File: src/rtl/tdm_dual_demux4.sv
// tdm_dual_demux4: receive end of a dual 4:1 TDM link. Tracks frame
// alignment from a slot-0 sync marker and rebuilds the C/D words lane by lane.

// One lane: shadow bits for slots 0..2 plus the registered output word.
module tdm_demux_lane (
    input  logic       clk,
    input  logic       rst_n,
    input  logic       sample_bit,
    input  logic       store,
    input  logic [1:0] store_idx,
    input  logic       load,
    output logic [3:0] word
);
    logic [2:0] shadow_q;

    // Capture the slot 0..2 bits; on slot 3, publish the whole word.
    always_ff @(posedge clk or negedge rst_n) begin
        if (!rst_n) begin
            shadow_q <= '0;
            word     <= '0;
        end else begin
            for (int k = 0; k < 3; k++)
                if (store && store_idx == 2'(k))
                    shadow_q[k] <= sample_bit;
            if (load)
                word <= {sample_bit, shadow_q};
        end
    end
endmodule

module tdm_dual_demux4 (
    input  logic       in_clk,
    input  logic       in_rst_n,
    input  logic       in_en,
    input  logic       in_sync,
    input  logic       in_1Y,
    input  logic       in_2Y,
    input  logic       in_G1,
    input  logic       in_G2,
    output logic [3:0] out_C,
    output logic [3:0] out_D,
    output logic       out_valid,
    output logic       out_locked,
    output logic       out_err,
    output logic [7:0] out_frame_cnt
);
    localparam int NUM_LANES = 2;
    localparam int VEC_W     = 4;

    typedef enum logic {HUNT = 1'b0, LOCK = 1'b1} state_t;

    state_t state_q, state_d;
    logic [1:0] slot_q, slot_d;
    logic       store, load, err_d;
    logic [1:0] store_idx;

    logic [NUM_LANES-1:0]            lane_bit;
    logic [NUM_LANES-1:0][VEC_W-1:0] lane_word;

    // Strobes are active-low; a gated lane reads 0 just like the mux output.
    assign lane_bit = {in_2Y & ~in_G2, in_1Y & ~in_G1};

    // State, slot counter and single-cycle status pulses.
    always_ff @(posedge in_clk or negedge in_rst_n) begin
        if (!in_rst_n) begin
            state_q       <= HUNT;
            slot_q        <= '0;
            out_valid     <= 1'b0;
            out_err       <= 1'b0;
            out_frame_cnt <= '0;
        end else begin
            state_q   <= state_d;
            slot_q    <= slot_d;
            out_valid <= load;
            out_err   <= err_d;
            if (load)
                out_frame_cnt <= out_frame_cnt + 8'd1;
        end
    end

    // Alignment FSM: decides what each enabled sample does.
    always_comb begin
        state_d   = state_q;
        slot_d    = slot_q;
        store     = 1'b0;
        store_idx = slot_q;
        load      = 1'b0;
        err_d     = 1'b0;
        if (in_en) begin
            unique case (state_q)
                HUNT: begin
                    if (in_sync) begin
                        store     = 1'b1;
                        store_idx = 2'd0;
                        slot_d    = 2'd1;
                        state_d   = LOCK;
                    end
                end
                LOCK: begin
                    if (in_sync) begin
                        // Marker restarts the frame; off slot 0 it is an early marker.
                        err_d     = (slot_q != 2'd0);
                        store     = 1'b1;
                        store_idx = 2'd0;
                        slot_d    = 2'd1;
                    end else if (slot_q == 2'd0) begin
                        // Missing marker: drop alignment, slot already 0.
                        err_d   = 1'b1;
                        state_d = HUNT;
                    end else if (slot_q == 2'd3) begin
                        load   = 1'b1;
                        slot_d = 2'd0;
                    end else begin
                        store  = 1'b1;
                        slot_d = slot_q + 2'd1;
                    end
                end
                default: state_d = HUNT;
            endcase
        end
    end

    for (genvar g = 0; g < NUM_LANES; g++) begin : g_lane
        tdm_demux_lane u_lane (
            .clk        (in_clk),
            .rst_n      (in_rst_n),
            .sample_bit (lane_bit[g]),
            .store      (store),
            .store_idx  (store_idx),
            .load       (load),
            .word       (lane_word[g])
        );
    end

    assign out_C      = lane_word[0];
    assign out_D      = lane_word[1];
    assign out_locked = (state_q == LOCK);
endmodule

File: config.mk
export PLATFORM = ihp-sg13g2
export DESIGN_NAME = tdm_dual_demux4
export DESIGN_NICKNAME = d
export VERILOG_FILES = /design/src/rtl/tdm_dual_demux4.sv
export SDC_FILE = /design/constraint.sdc
export NUM_CORES = 1
export LEC_CHECK = 0
export BUFFER_PORTS_ARGS = -buffer_cell sg13g2_buf_2
export CORE_MARGIN = 24
export CORE_UTILIZATION = 52
export CTS_BUF_LIST = sg13g2_buf_16
export DETAILED_ROUTE_END_ITERATION = 10
export GPL_TIMING_DRIVEN = 1
export PLACE_DENSITY = 0.9
export SKIP_LAST_GASP = 1
export SLEW_MARGIN = 10
export SYNTH_ARGS = -nofsm -noshare
export SYNTH_HDL_FRONTEND = slang
export SYNTH_SLANG_ARGS = --single-unit
File: constraint.sdc
create_clock -name in_clk -period 1.4 [get_ports in_clk]
set_clock_uncertainty 0.2 [all_clocks]
set_input_delay 0.21 -clock in_clk [delete_from_list [all_inputs] [get_ports in_clk]]
set_output_delay 0.21 -clock in_clk [all_outputs]
set_load 0.005 [all_outputs]
==> impl_table.tex, run 1 <==
\begin{tabular}{lr}
\hline
Metric & Value \\
\hline
\multicolumn{2}{l}{\textbf{Pwr}} \\
Pwr dens & 971.2 nW/µm² \\
Tot Pwr & 2.479 mW \\
Maximum resistive drop on vdd & 7.356 mV \\
Leakage & 79.92 nW \\
\multicolumn{2}{l}{\textbf{Timing}} \\
Max Transition Viols Final & 0 \\
Share of the clock period used by the worst path after layout & 85.85\% \\
Time the final worst path needs with I/O delays and setup & 1.202 ns \\
Actual slew at the worst max-slew pin & 0.2643 ns \\
Total negative setup slack & 0 ns \\
Unrepaired setup endpoints after global routing & false \\
Count of final setup violators & 0 \\
Number of max-fanout violations in the final report & 0 \\
Peak clock frequency supported by timing & 0.8320 GHz \\
Total count of hold-check failures in the final report & 0 \\
Max\_slew headroom & 89.46\% \\
\multicolumn{2}{l}{\textbf{Critical path}} \\
Crit path buf inv count & 0 \\
Worst path required time & 1.20 ns \\
Reg-to-Reg End & out\_frame\_cnt[7] \\
Launch point of the critical path & slot\_q[1] \\
Reg2reg setup slack & 0.20 ns \\
Start-to-end type of the worst setup path & flip-flop to flip-flop \\
Crit path max-delay family & simple AND/OR/NAND/NOR gates \\
R2r worst-path depth & 3 \\
Reg2Reg Launch Point & slot\_q[1] \\
Type of element launching the critical path & flip-flop \\
CP Max Fanout & 6 \\
Cells along the critical path & nand4\_1 > nor4\_1 > xor2\_1 \\
Data arrival time at the worst-slack endpoint & 1.01 ns \\
Slowest library cell on the worst path & sg13g2\_nand4\_1 \\
Longest individual stage delay on the worst path & 0.27 ns \\
Kind of end point of the critical path & flip-flop \\
\multicolumn{2}{l}{\textbf{Route}} \\
Via-per-instance ratio & 5.873 \\
Number of DRC violations after detailed-routing iteration 0 & 72 \\
DR vias & 740 \\
Number of nets still failing antenna checks after routing & 0 \\
First-pass detailed-route iteration total & 4 \\
Final routed wirelength across all metal layers & 3.506 mm \\
Average routed wire per standard cell & 27.83 µm \\
Number of DRC violations after detailed routing & 0 \\
\multicolumn{2}{l}{\textbf{Finish}} \\
Area taken by multi-input logic gates & 689.5 µm² \\
Storage element area & 1323 µm² \\
Commonest cells after routing, fill and taps aside & sg13g2\_dfrbpq\_1, sg13g2\_buf\_2, sg13g2\_mux2\_1 \\
Final standard cell count with taps included and fillers excluded & 126 \\
Final instance area & 2553 µm² \\
Ant. Diodes & 0 \\
Layout cell share with drive strength beyond 1 & 25.40\% \\
P\&R area growth vs syn & 24.62\% \\
Net count of the finished layout & 135 \\
\# fillers & 156 \\
Leading cell type in the layout, fill and taps excluded & sg13g2\_dfrbpq\_1 \\
\multicolumn{2}{l}{\textbf{Floorplanning}} \\
Total die area & 12270 µm² \\
Number of standard-cell rows in the floorplan & 15 \\
Core Box Area & 3538 µm² \\
Num ports & 27 \\
Effective utilization at floorplan & 57.90\% \\
Die Y-Extent & 110.8 µm \\
Die width & 110.8 µm \\
Tap cell count & 0 \\
\multicolumn{2}{l}{\textbf{Synthesis}} \\
Post-Synthesis Net Count & 96 \\
Synthesized instance count & 88 \\
Share of the synthesized area in the top cell type & 64.57\% \\
Per-instance average area after synthesis & 23.28 µm² \\
Flip-flop and latch count after synthesis & 27 \\
Distinct cell type count after synthesis & 20 \\
Synth warnings & 1 \\
Sequential fraction of the synthesis area & 64.57\% \\
Synth area leaders & sg13g2\_dfrbpq\_1, sg13g2\_mux2\_1, sg13g2\_xor2\_1 \\
Combined area of all synthesized cells & 2048 µm² \\
Library cell occupying the most area in the post-synthesis netlist & sg13g2\_dfrbpq\_1 \\
\multicolumn{2}{l}{\textbf{Global routing}} \\
Total global routing overflow & 0 \\
First-pass GRT wire length & 5.479 mm \\
Global routing usage summed across all routing layers & 4.267\% \\
Antenna violations before repair & 0 \\
Number of global-route vias before repair & 803 \\
Largest net degree at the start of global routing & 9 \\
\multicolumn{2}{l}{\textbf{Min path}} \\
Cell depth of the worst min-delay path & 1 \\
Endpoint of the worst hold path & out\_frame\_cnt[6] \\
Hold path start & out\_frame\_cnt[6] \\
Worst hold path class & flip-flop to flip-flop \\
\multicolumn{2}{l}{\textbf{Place}} \\
Final weighted congestion in routability-driven placement & 0.5014 \\
Quantity of I/O buffers inserted on ports & 26 \\
HPWL after detailed placement & 2.874 mm \\
Post-placement cell area & 2321 µm² \\
Placed cells & 120 \\
\multicolumn{2}{l}{\textbf{CTS}} \\
Later-pin clock latency in the skew report & 0.13 ns \\
Max Buffers Root-to-Sink & 2 \\
Clock input transition at the sequential cells of the worst setup and hold paths & 0.02 ns \\
Total number of clock tree sinks & 27 \\
Post-cts repair resize count & 0 \\
TritonCTS Buffers & 5 \\
CTS Hold Bufs & 0 \\
Master cell of the clock root buffer & sg13g2\_buf\_16 \\
Max H-tree Level & 2 \\
Number of post-CTS setup repair buffers & 0 \\
TritonCTS clock tree & built \\
\multicolumn{2}{l}{\textbf{Outcome}} \\
Result of the run & finished clean \\
\multicolumn{2}{l}{\textbf{Job}} \\
Count of maximum capacitance violations & 0 \\
\hline
\end{tabular}
==> where the power goes <==
group          switching, mW  internal (mW)
registers             0.0954           1.33
clock network          0.209          0.522
logic                  0.129          0.191
total                  0.434           2.05
==> worst reg2reg max path, delay by kind of cell, from the launching register on <==
| family | cells | stage delay (ns) |
|---|---|---|
| DFF | 1 | 0.23 |
| and+or+nand+nor | 2 | 0.50 |
| xor gates and xnor gates | 1 | 0.15 |
==> cells in the mapped netlist <==
cell	count
sg13g2_xor2_1	6
sg13g2_a21oi_1	2
sg13g2_xnor2_1	3
sg13g2_nor2b_1	4
sg13g2_and2_1	1
sg13g2_nor4_1	4
sg13g2_inv_1	4
sg13g2_nand4_1	2
sg13g2_nor3_1	4
sg13g2_a21o_1	1
sg13g2_mux2_1	14
sg13g2_nand2b_1	2
sg13g2_o21ai_1	2
sg13g2_nand3_1	1
sg13g2_buf_4	1
sg13g2_nand2_2	1
sg13g2_nand3b_1	1
sg13g2_nand2_1	5
sg13g2_nor2_1	3
sg13g2_dfrbpq_1	27
==> worst max path at each step <==
stage	slack, ns	to	depth (start not counted)
floorplan	0.35	out_frame_cnt[5]	3
global placement	0.17	g_lane[0].u_lane.shadow_q[1]	4
detailed placement	0.13	g_lane[1].u_lane.shadow_q[1]	4
CTS	0.22	out_frame_cnt[7]	3
global route	0.12	out_frame_cnt[4]	3
finish	0.20	out_frame_cnt[7]	3
==> cells by family after synthesis <==
| group | Yosys count | share of synthesized area, % |
|---|---|---|
| AOI/OAI and AO/OA | 5 | 2.391 |
| DFF | 27 | 64.57 |
| buffers and inverters | 5 | 1.771 |
| and+or+nand+nor | 28 | 12.49 |
| xor gates and xnor gates | 9 | 6.377 |
| muxes | 14 | 12.40 |
==> registers in the layout, indices dropped and copies added, names as in the netlist <==
register                flops
g_lane.u_lane.word          8
out_locked                  1
g_lane.u_lane.shadow_q      6
slot_q                      2
out_frame_cnt               8
out_valid                   1
out_err                     1
==> per-stage QoR <==
step,hold WS (ns),utilization (%),setup WS [ns]
final,0.08458,72.15,0.1980
after detailed placement,0.08126,65.59,0.1323
after floorplan,0.06353,-,0.3452
after global routing,0.1016,72.15,0.1191
after global placement,0.06630,65.59,0.1709
after CTS,0.08872,72.15,0.2164
==> metal layers <==
| metal | vias to the layer above | GRT usage [%] | wire, µm |
|---|---|---|---|
| Metal5 | - | 0 | 0 |
| Metal4 | 0 | 0 | 2 |
| Metal3 | 2 | 6.070 | 1459 |
| Metal2 | 333 | 11.67 | 2044 |
| Metal1 | 405 | - | - |
==> area by class of cell <==
| cell class | count | area share, % |
|---|---|---|
| Clock buffer | 5 | 8.884 |
| Clock inverter | 1 | 0.2132 |
| Inverter | 4 | 0.8529 |
| Timing Repair Buffer | 33 | 11.23 |
| Multi-Input combinational cell | 56 | 27.01 |
| Sequential cell | 27 | 51.81 |
(Power assumes the default switching activity.)
==> inputs of run 2 (changes only) <==
Settings changed: ABC_AREA from default to 1, CORE_UTILIZATION 52 to 53, PLACE_DENSITY 0.9 to 0.91.
==> run 2 against run 1 <==
  * Clock-buffer cell count is the same
  * Clock power about the same
  * Cell area increased by 0.85%
  * Global-route usage grew 0.27 points
  * Register-to-register slack got worse by 0.04 ns
  * Synthesized cell count up 31%
  * Setup slack got worse by 0.044 ns
  * Cell count rose by 19%
  * Worst hold slack about the same
==> impl_table.tex, run 2 <==
\begin{tabular}{lr}
\hline
Metric & Value \\
\hline
\multicolumn{2}{l}{\textbf{Place}} \\
Quantity of I/O buffers inserted on ports & 26 (unchanged) \\
Placed cells & 144 (+20\%) \\
Final weighted congestion in routability-driven placement & 0.5104 (+1.8\%) \\
HPWL after detailed placement & 2.947 mm (+2.6\%) \\
\multicolumn{2}{l}{\textbf{Route}} \\
Average routed wire per standard cell & 25.03 µm (-10\%) \\
Routed Metal4 length & 109 µm (+5400\%) \\
Wl on Metal2 & 2.009 mm (-1.7\%) \\
Number of DRC violations after detailed routing & 0 (unchanged) \\
Final routed wirelength across all metal layers & 3.754 mm (+7.1\%) \\
DR vias & 888 (+20\%) \\
First-pass detailed-route iteration total & 4 (unchanged) \\
Metal3 wire length & 1.633 mm (+12\%) \\
Number of nets still failing antenna checks after routing & 0 (unchanged) \\
Via-per-instance ratio & 5.920 (+0.80\%) \\
Uppermost metal layer occupied by signal nets & Metal5 \\
Number of DRC violations after detailed-routing iteration 0 & 63 (-13\%) \\
\multicolumn{2}{l}{\textbf{CTS}} \\
CTS Hold Bufs & 0 (unchanged) \\
TritonCTS clock tree & built \\
Post-cts repair resize count & 0 (unchanged) \\
Master cell of the clock root buffer & sg13g2\_buf\_16 \\
Max H-tree Level & 2 (unchanged) \\
Clock input transition at the sequential cells of the worst setup and hold paths & 0.02 ns (about the same) \\
Total number of clock tree sinks & 27 (unchanged) \\
Later-pin clock latency in the skew report & 0.13 ns (about the same) \\
Number of post-CTS setup repair buffers & 0 (unchanged) \\
TritonCTS Buffers & 5 (unchanged) \\
Max Buffers Root-to-Sink & 2 (unchanged) \\
\multicolumn{2}{l}{\textbf{Min path}} \\
Cell depth of the worst min-delay path & 4 (+3) \\
Endpoint of the worst hold path & g\_lane[1].u\_lane.shadow\_q[2] \\
Worst hold path class & input pin to flip-flop \\
Hold path start & in\_G2 \\
\multicolumn{2}{l}{\textbf{Timing}} \\
Unrepaired setup endpoints after global routing & false \\
Total count of hold-check failures in the final report & 0 (unchanged) \\
Share of the clock period used by the worst path after layout & 88.98\% (+3.1 points) \\
Max\_slew headroom & 86.46\% (-3.0 points) \\
Max Transition Viols Final & 0 (unchanged) \\
Count of final setup violators & 0 (unchanged) \\
Number of max-fanout violations in the final report & 0 (unchanged) \\
Time the final worst path needs with I/O delays and setup & 1.246 ns (+0.04373 ns) \\
Total negative setup slack & 0 ns (unchanged) \\
Actual slew at the worst max-slew pin & 0.3395 ns (+0.07516 ns) \\
Peak clock frequency supported by timing & 0.8028 GHz (-3.5\%) \\
\multicolumn{2}{l}{\textbf{Floorplanning}} \\
Tap cell count & 0 (unchanged) \\
Core Box Area & 3803 µm² (+7.5\%) \\
Number of standard-cell rows in the floorplan & 16 (+1) \\
Num ports & 27 (unchanged) \\
Die Y-Extent & 111.0 µm (+0.18\%) \\
Effective utilization at floorplan & 55.25\% (-2.6 points) \\
Total die area & 12310 µm² (+0.35\%) \\
Die width & 111.0 µm (+0.18\%) \\
\multicolumn{2}{l}{\textbf{Pwr}} \\
Net switching power & 0.4762 mW (+9.8\%) \\
Internal Pwr Total & 2.032 mW (-0.66\%) \\
Leakage & 94.35 nW (+18\%) \\
Pwr dens & 974.2 nW/µm² (+0.31\%) \\
Part of the total power dissipated in combinational logic & 13.8\% (+0.9 points) \\
Maximum resistive drop on vdd & 11.30 mV (+54\%) \\
Share of total power consumed by net switching & 18.99\% (+1.5 points) \\
Seq pwr share & 57.1\% (-0.5 points) \\
Clock network power share & 29.1\% (-0.4 points) \\
\multicolumn{2}{l}{\textbf{Synthesis}} \\
Cell with the most instances after synthesis & sg13g2\_dfrbpq\_1 \\
Library cell occupying the most area in the post-synthesis netlist & sg13g2\_dfrbpq\_1 \\
Synth warnings & 1 (unchanged) \\
Post-Synthesis Net Count & 123 (+28\%) \\
Synth area leaders & sg13g2\_dfrbpq\_1, sg13g2\_nand2\_1, sg13g2\_inv\_1 \\
Distinct cell type count after synthesis & 21 (+5.0\%) \\
Share of the synthesized area in the top cell type & 62.95\% (-1.6 points) \\
Synthesized instance count & 115 (+31\%) \\
Flip-flop and latch count after synthesis & 27 (unchanged) \\
Per-instance average area after synthesis & 18.27 µm² (-22\%) \\
Combined area of all synthesized cells & 2101 µm² (+2.6\%) \\
Sequential fraction of the synthesis area & 62.95\% (-1.6 points) \\
Most common library cells after synthesis & sg13g2\_dfrbpq\_1, sg13g2\_nand2\_1, sg13g2\_inv\_1, sg13g2\_nor2\_1, sg13g2\_a21oi\_1 \\
Prevailing post-synth register cell & sg13g2\_dfrbpq\_1 \\
\multicolumn{2}{l}{\textbf{Critical path}} \\
CP Max Fanout & 8 (+2) \\
Reg-to-Reg End & g\_lane[1].u\_lane.word[3] \\
R2r worst-path depth & 6 (+3) \\
Type of element launching the critical path & flip-flop \\
Reg2reg setup slack & 0.15 ns (-0.04 ns) \\
Reg2Reg Launch Point & slot\_q[0] \\
Start-to-end type of the worst setup path & flip-flop to flip-flop \\
Worst path required time & 1.21 ns (about the same) \\
Kind of end point of the critical path & flip-flop \\
Data arrival time at the worst-slack endpoint & 1.05 ns (+0.04 ns) \\
\multicolumn{2}{l}{\textbf{Finish}} \\
Layout cell share with drive strength beyond 1 & 23.33\% (-2.1 points) \\
Final standard cell count with taps included and fillers excluded & 150 (+19\%) \\
Largest registers ranked by flip-flop count & g\_lane.u\_lane.word: 8 flops, out\_frame\_cnt: 8 flops, g\_lane.u\_lane.shadow\_q: 6 flops \\
Storage element area & 1323 µm² (unchanged) \\
Net count of the finished layout & 159 (+18\%) \\
\# fillers & 181 (+16\%) \\
Ant. Diodes & 0 (unchanged) \\
Area taken by multi-input logic gates & 651.4 µm² (-5.5\%) \\
Commonest cells after routing, fill and taps aside & sg13g2\_dfrbpq\_1, sg13g2\_buf\_2, sg13g2\_inv\_1, sg13g2\_nand2\_1, sg13g2\_nor2\_1 \\
P\&R area growth vs syn & 22.54\% \\
\multicolumn{2}{l}{\textbf{Global routing}} \\
Antenna violations before repair & 0 (unchanged) \\
First-pass GRT wire length & 6.069 mm (+11\%) \\
Total global routing overflow & 0 (unchanged) \\
Number of global-route vias before repair & 915 (+14\%) \\
Largest net degree at the start of global routing & 9 (unchanged) \\
Global routing usage summed across all routing layers & 4.539\% (+0.27 points) \\
\multicolumn{2}{l}{\textbf{Outcome}} \\
Result of the run & finished clean \\
\multicolumn{2}{l}{\textbf{Job}} \\
Count of maximum capacitance violations & 0 (unchanged) \\
\hline
\end{tabular}
[run 2: cell types whose count changed in the layout (fill, tap and decap cells not counted), sizes merged, moves of 2 or more]
cell   before  now
inv         5   18
nand2       6   17
mux2       14    4
nor2        3   11
a21oi       2    9
xor2        6    1
o21ai       2    6
nand3       1    4
nor4        4    1
buf        38   36
nor2b       4    6
[run 2: worst max path at each step]
stage                     startpoint                        to  depth (start not counted)
after global placement         in_en  g_lane[0].u_lane.word[2]                          7
after detailed placement     in_sync  g_lane[1].u_lane.word[3]                          8
final                      slot_q[0]  g_lane[1].u_lane.word[3]                          6
after CTS                  slot_q[0]  g_lane[1].u_lane.word[3]                          6
after floorplan                in_en          out_frame_cnt[7]                          6
after global routing       slot_q[0]          out_frame_cnt[7]                          5
[run 2: metal layers]
metal,up-vias,global-route usage (%)
Metal3,25,6.692
Metal4,2,0
Metal2,403,12.14
Metal1,458,-
Metal5,-,0
[run 2: final cells by class]
cell class / count / share of cell area, %
inverters: 17 / 3.665
repair buffers: 31 / 10.64
flip-flops and latches: 27 / 51.37
clock inverters: 1 / 0.2114
multi-input cells: 69 / 25.30
clock buffers: 5 / 8.809
[run 2: power by group through the flow]
stage	Clock, mW	Combinational, mW	Sequential [mW]
after CTS	0.736	0.355	1.43
after floorplan	0	0.174	1.42
final	0.731	0.346	1.43
after detailed placement	0	0.351	1.44
after global placement	0	0.333	1.43
after global routing	0.772	0.400	1.45
[run 2: per-stage QoR]
step           utilization, %  setup WS, ns  total power, mW  instance area [µm²]  hold WS [ns]
3_5_place_dp            61.59       0.07304            1.790                 2342       0.08509
3_3_place_gp            61.59        0.1496            1.767                 2342       0.07920
4_1_cts                 67.70        0.1460            2.526                 2575       0.08320
2_1_floorplan               -        0.3427            1.595                 2101       0.06798
5_1_grt                 67.70       0.05138            2.624                 2575        0.1020
6_report                67.70        0.1543            2.508                 2575       0.08448
[run 2: kinds of logic after synthesis]
family | count (synthesis) | share of synthesized area, %
AND/OR/NAND/NOR | 45 | 17.79
flip-flops | 27 | 62.95
buffers and inverters | 19 | 6.045
AO/OA/AOI/OAI | 16 | 6.993
XOR/XNOR | 4 | 2.763
multiplexers | 4 | 3.454
[run 2: worst max-delay path, cell delays in order, from the launching register on]
cell and delay [ns]:
sg13g2_dfrbpq_1 0.21, sg13g2_nand3_1 0.10, sg13g2_nor2_2 0.15, sg13g2_buf_1 0.19
sg13g2_buf_2 0.15, sg13g2_nor2_1 0.05, sg13g2_a21oi_1 0.07
==> inputs of run 3 (changes only) <==
Settings changed: CELL_PAD_IN_SITES_DETAIL_PLACEMENT from default to 2, CELL_PAD_IN_SITES_GLOBAL_PLACEMENT from default to 2, CORE_UTILIZATION 53 to 35, PLACE_DENSITY 0.91 to 0.9.
==> run 3 against run 2 <==
  * Clock power is 0.7% higher
  * Setup slack worse by 0.064 ns
  * Largest cell class unchanged
  * Combinational power increased by 2%
  * Register-to-register slack got worse by 0.06 ns
  * Sequential share of layout area fell by 0.29 points
  * Highest routed layer is now Metal3
  * Clock-buffer cell count unchanged
  * Critical path depth down 1
  * Utilization down 21 points
  * Flip-flop and latch count unchanged
  * Die area is 28% higher
==> impl_table.tex, run 3 (same netlist as run 2, synthesis figures left out) <==
\begin{tabular}{lr}
\hline
Metric & Value \\
\hline
\multicolumn{2}{l}{\textbf{Critical path}} \\
Crit path buf inv count & 0 (-2) \\
Slowest library cell on the worst path & sg13g2\_nand3\_1 \\
Type of element launching the critical path & flip-flop \\
Crit path max-delay family & simple AND/OR/NAND/NOR gates \\
CP Max Fanout & 5 (-3) \\
Reg2Reg Launch Point & slot\_q[0] \\
Kind of end point of the critical path & flip-flop \\
R2r worst-path depth & 5 (-1) \\
Data arrival time at the worst-slack endpoint & 1.12 ns (+0.07 ns) \\
Longest individual stage delay on the worst path & 0.26 ns (+0.05 ns) \\
Reg-to-Reg End & out\_frame\_cnt[7] \\
Cells along the critical path & nand3\_1 > nor2\_2 > nand3\_1 > nor3\_1 > nor2\_1 \\
Reg2reg setup slack & 0.09 ns (-0.06 ns) \\
Worst path most repeated cell & sg13g2\_nand3\_1 \\
Worst path required time & 1.21 ns (about the same) \\
Start-to-end type of the worst setup path & flip-flop to flip-flop \\
\multicolumn{2}{l}{\textbf{Timing}} \\
Post-route worst hold slack & 0.08716 ns (+0.002680 ns) \\
Max Transition Viols Final & 0 (unchanged) \\
Share of the clock period used by the worst path after layout & 93.55\% (+4.6 points) \\
Unrepaired setup endpoints after global routing & false \\
Total negative setup slack & 0 ns (unchanged) \\
Peak clock frequency supported by timing & 0.7635 GHz (-4.9\%) \\
Time the final worst path needs with I/O delays and setup & 1.310 ns (+0.06398 ns) \\
Minimum setup slack in the final design & 0.09032 ns (-0.06398 ns) \\
Count of final setup violators & 0 (unchanged) \\
Number of max-fanout violations in the final report & 0 (unchanged) \\
Total count of hold-check failures in the final report & 0 (unchanged) \\
Actual slew at the worst max-slew pin & 0.3987 ns (+0.05922 ns) \\
Max\_slew headroom & 84.10\% (-2.4 points) \\
\multicolumn{2}{l}{\textbf{Pwr}} \\
Leakage & 195.8 nW (+110\%) \\
Maximum resistive drop on vdd & 6.844 mV (-39\%) \\
Tot Pwr & 2.522 mW (+0.54\%) \\
Pwr dens & 973.9 nW/µm² (about the same) \\
\multicolumn{2}{l}{\textbf{Finish}} \\
Ant. Diodes & 0 (unchanged) \\
Commonest cells after routing, fill and taps aside & sg13g2\_dfrbpq\_1, sg13g2\_buf\_2, sg13g2\_inv\_1, sg13g2\_nand2\_1, sg13g2\_nor2\_1 \\
P\&R area growth vs syn & 23.23\% \\
\# fillers & 356 (+97\%) \\
Net count of the finished layout & 161 (+1.3\%) \\
Final instance area & 2589 µm² (+0.56\%) \\
Final standard cell count with taps included and fillers excluded & 152 (+1.3\%) \\
Final core utilization & 46.65\% (-21 points) \\
Largest registers ranked by flip-flop count & g\_lane.u\_lane.word: 8 flops, out\_frame\_cnt: 8 flops, g\_lane.u\_lane.shadow\_q: 6 flops \\
Storage element area & 1323 µm² (unchanged) \\
Layout cell share with drive strength beyond 1 & 23.03\% (-0.31 points) \\
Area taken by multi-input logic gates & 651.4 µm² (unchanged) \\
\multicolumn{2}{l}{\textbf{Floorplanning}} \\
Effective utilization at floorplan & 37.86\% (-17 points) \\
Number of standard-cell rows in the floorplan & 19 (+3) \\
Die width & 125.5 µm (+13\%) \\
Total die area & 15750 µm² (+28\%) \\
Core Box Area & 5550 µm² (+46\%) \\
Die Y-Extent & 125.5 µm (+13\%) \\
Tap cell count & 0 (unchanged) \\
Num ports & 27 (unchanged) \\
\multicolumn{2}{l}{\textbf{Global routing}} \\
Largest net degree at the start of global routing & 9 (unchanged) \\
Number of global-route vias before repair & 981 (+7.2\%) \\
First-pass GRT wire length & 6.660 mm (+9.7\%) \\
Antenna violations before repair & 0 (unchanged) \\
Total global routing overflow & 0 (unchanged) \\
Global routing usage summed across all routing layers & 3.904\% (-0.64 points) \\
\multicolumn{2}{l}{\textbf{Route}} \\
Average routed wire per standard cell & 28.20 µm (+13\%) \\
Number of DRC violations after detailed routing & 0 (unchanged) \\
First-pass detailed-route iteration total & 3 (-1) \\
Via-per-instance ratio & 5.711 (-3.5\%) \\
Final routed wirelength across all metal layers & 4.287 mm (+14\%) \\
Number of nets still failing antenna checks after routing & 0 (unchanged) \\
Number of DRC violations after detailed-routing iteration 0 & 30 (-52\%) \\
DR vias & 868 (-2.3\%) \\
\multicolumn{2}{l}{\textbf{Min path}} \\
Hold path start & in\_sync \\
Endpoint of the worst hold path & out\_err \\
Cell depth of the worst min-delay path & 3 (-1) \\
Worst hold path class & input pin to flip-flop \\
\multicolumn{2}{l}{\textbf{Place}} \\
Post-placement cell area & 2357 µm² (+0.62\%) \\
Final weighted congestion in routability-driven placement & 0.5128 (+0.47\%) \\
Placed cells & 146 (+1.4\%) \\
Quantity of I/O buffers inserted on ports & 26 (unchanged) \\
HPWL after detailed placement & 3.574 mm (+21\%) \\
Worst slack, placed & 0.04668 ns (-0.02636 ns) \\
\multicolumn{2}{l}{\textbf{Job}} \\
Count of maximum capacitance violations & 0 (unchanged) \\
\multicolumn{2}{l}{\textbf{CTS}} \\
Post-cts repair resize count & 0 (unchanged) \\
Max H-tree Level & 2 (unchanged) \\
TritonCTS Buffers & 5 (unchanged) \\
TritonCTS clock tree & built \\
Max Buffers Root-to-Sink & 2 (unchanged) \\
Clock input transition at the sequential cells of the worst setup and hold paths & 0.02 ns (about the same) \\
Later-pin clock latency in the skew report & 0.13 ns (about the same) \\
Number of post-CTS setup repair buffers & 0 (unchanged) \\
Master cell of the clock root buffer & sg13g2\_buf\_16 \\
CTS Hold Bufs & 0 (unchanged) \\
Total number of clock tree sinks & 27 (unchanged) \\
\multicolumn{2}{l}{\textbf{Outcome}} \\
Result of the run & finished clean \\
\hline
\end{tabular}
## run 3: changes by cell type in the layout (fill, tap and decap cells not counted), sizes merged
| cell | before | now |
|---|---|---|
| buf | 36 | 38 |
## run 3: area by class of cell
type | count | share of cell area [%]
multi-input cells | 69 | 25.16
repair buffers | 33 | 11.14
inverters | 17 | 3.644
flip-flops and latches | 27 | 51.09
clock inverters | 1 | 0.2102
clock buffers | 5 | 8.760
## run 3: worst reg2reg max path, stage by stage, from the launching register on
cell	delay, ns
sg13g2_dfrbpq_1	0.22
sg13g2_nand3_1	0.13
sg13g2_nor2_2	0.15
sg13g2_nand3_1	0.26
sg13g2_nor3_1	0.16
sg13g2_nor2_1	0.07
## run 3: layer usage
layer   track usage [%]  routed length, µm  vias to the layer above
Metal5                0                  0                        -
Metal4                0                  0                        0
Metal3            6.018               1866                        0
Metal2            10.06               2420                      403
Metal1                -                  -                      465
## run 3: worst max-delay path by stage
stage / startpoint / endpoint / cells after the start
5_1_grt: slot_q[0] / out_frame_cnt[7] / 6
2_1_floorplan: in_en / out_frame_cnt[7] / 6
3_3_place_gp: in_sync / g_lane[0].u_lane.shadow_q[2] / 6
4_1_cts: slot_q[0] / out_frame_cnt[7] / 5
6_report: slot_q[0] / out_frame_cnt[7] / 5
3_5_place_dp: in_en / out_frame_cnt[7] / 6
## run 3: power by group
part	internal [mW]	switching (mW)
logic	0.168	0.184
registers	1.34	0.0904
clock network	0.522	0.214
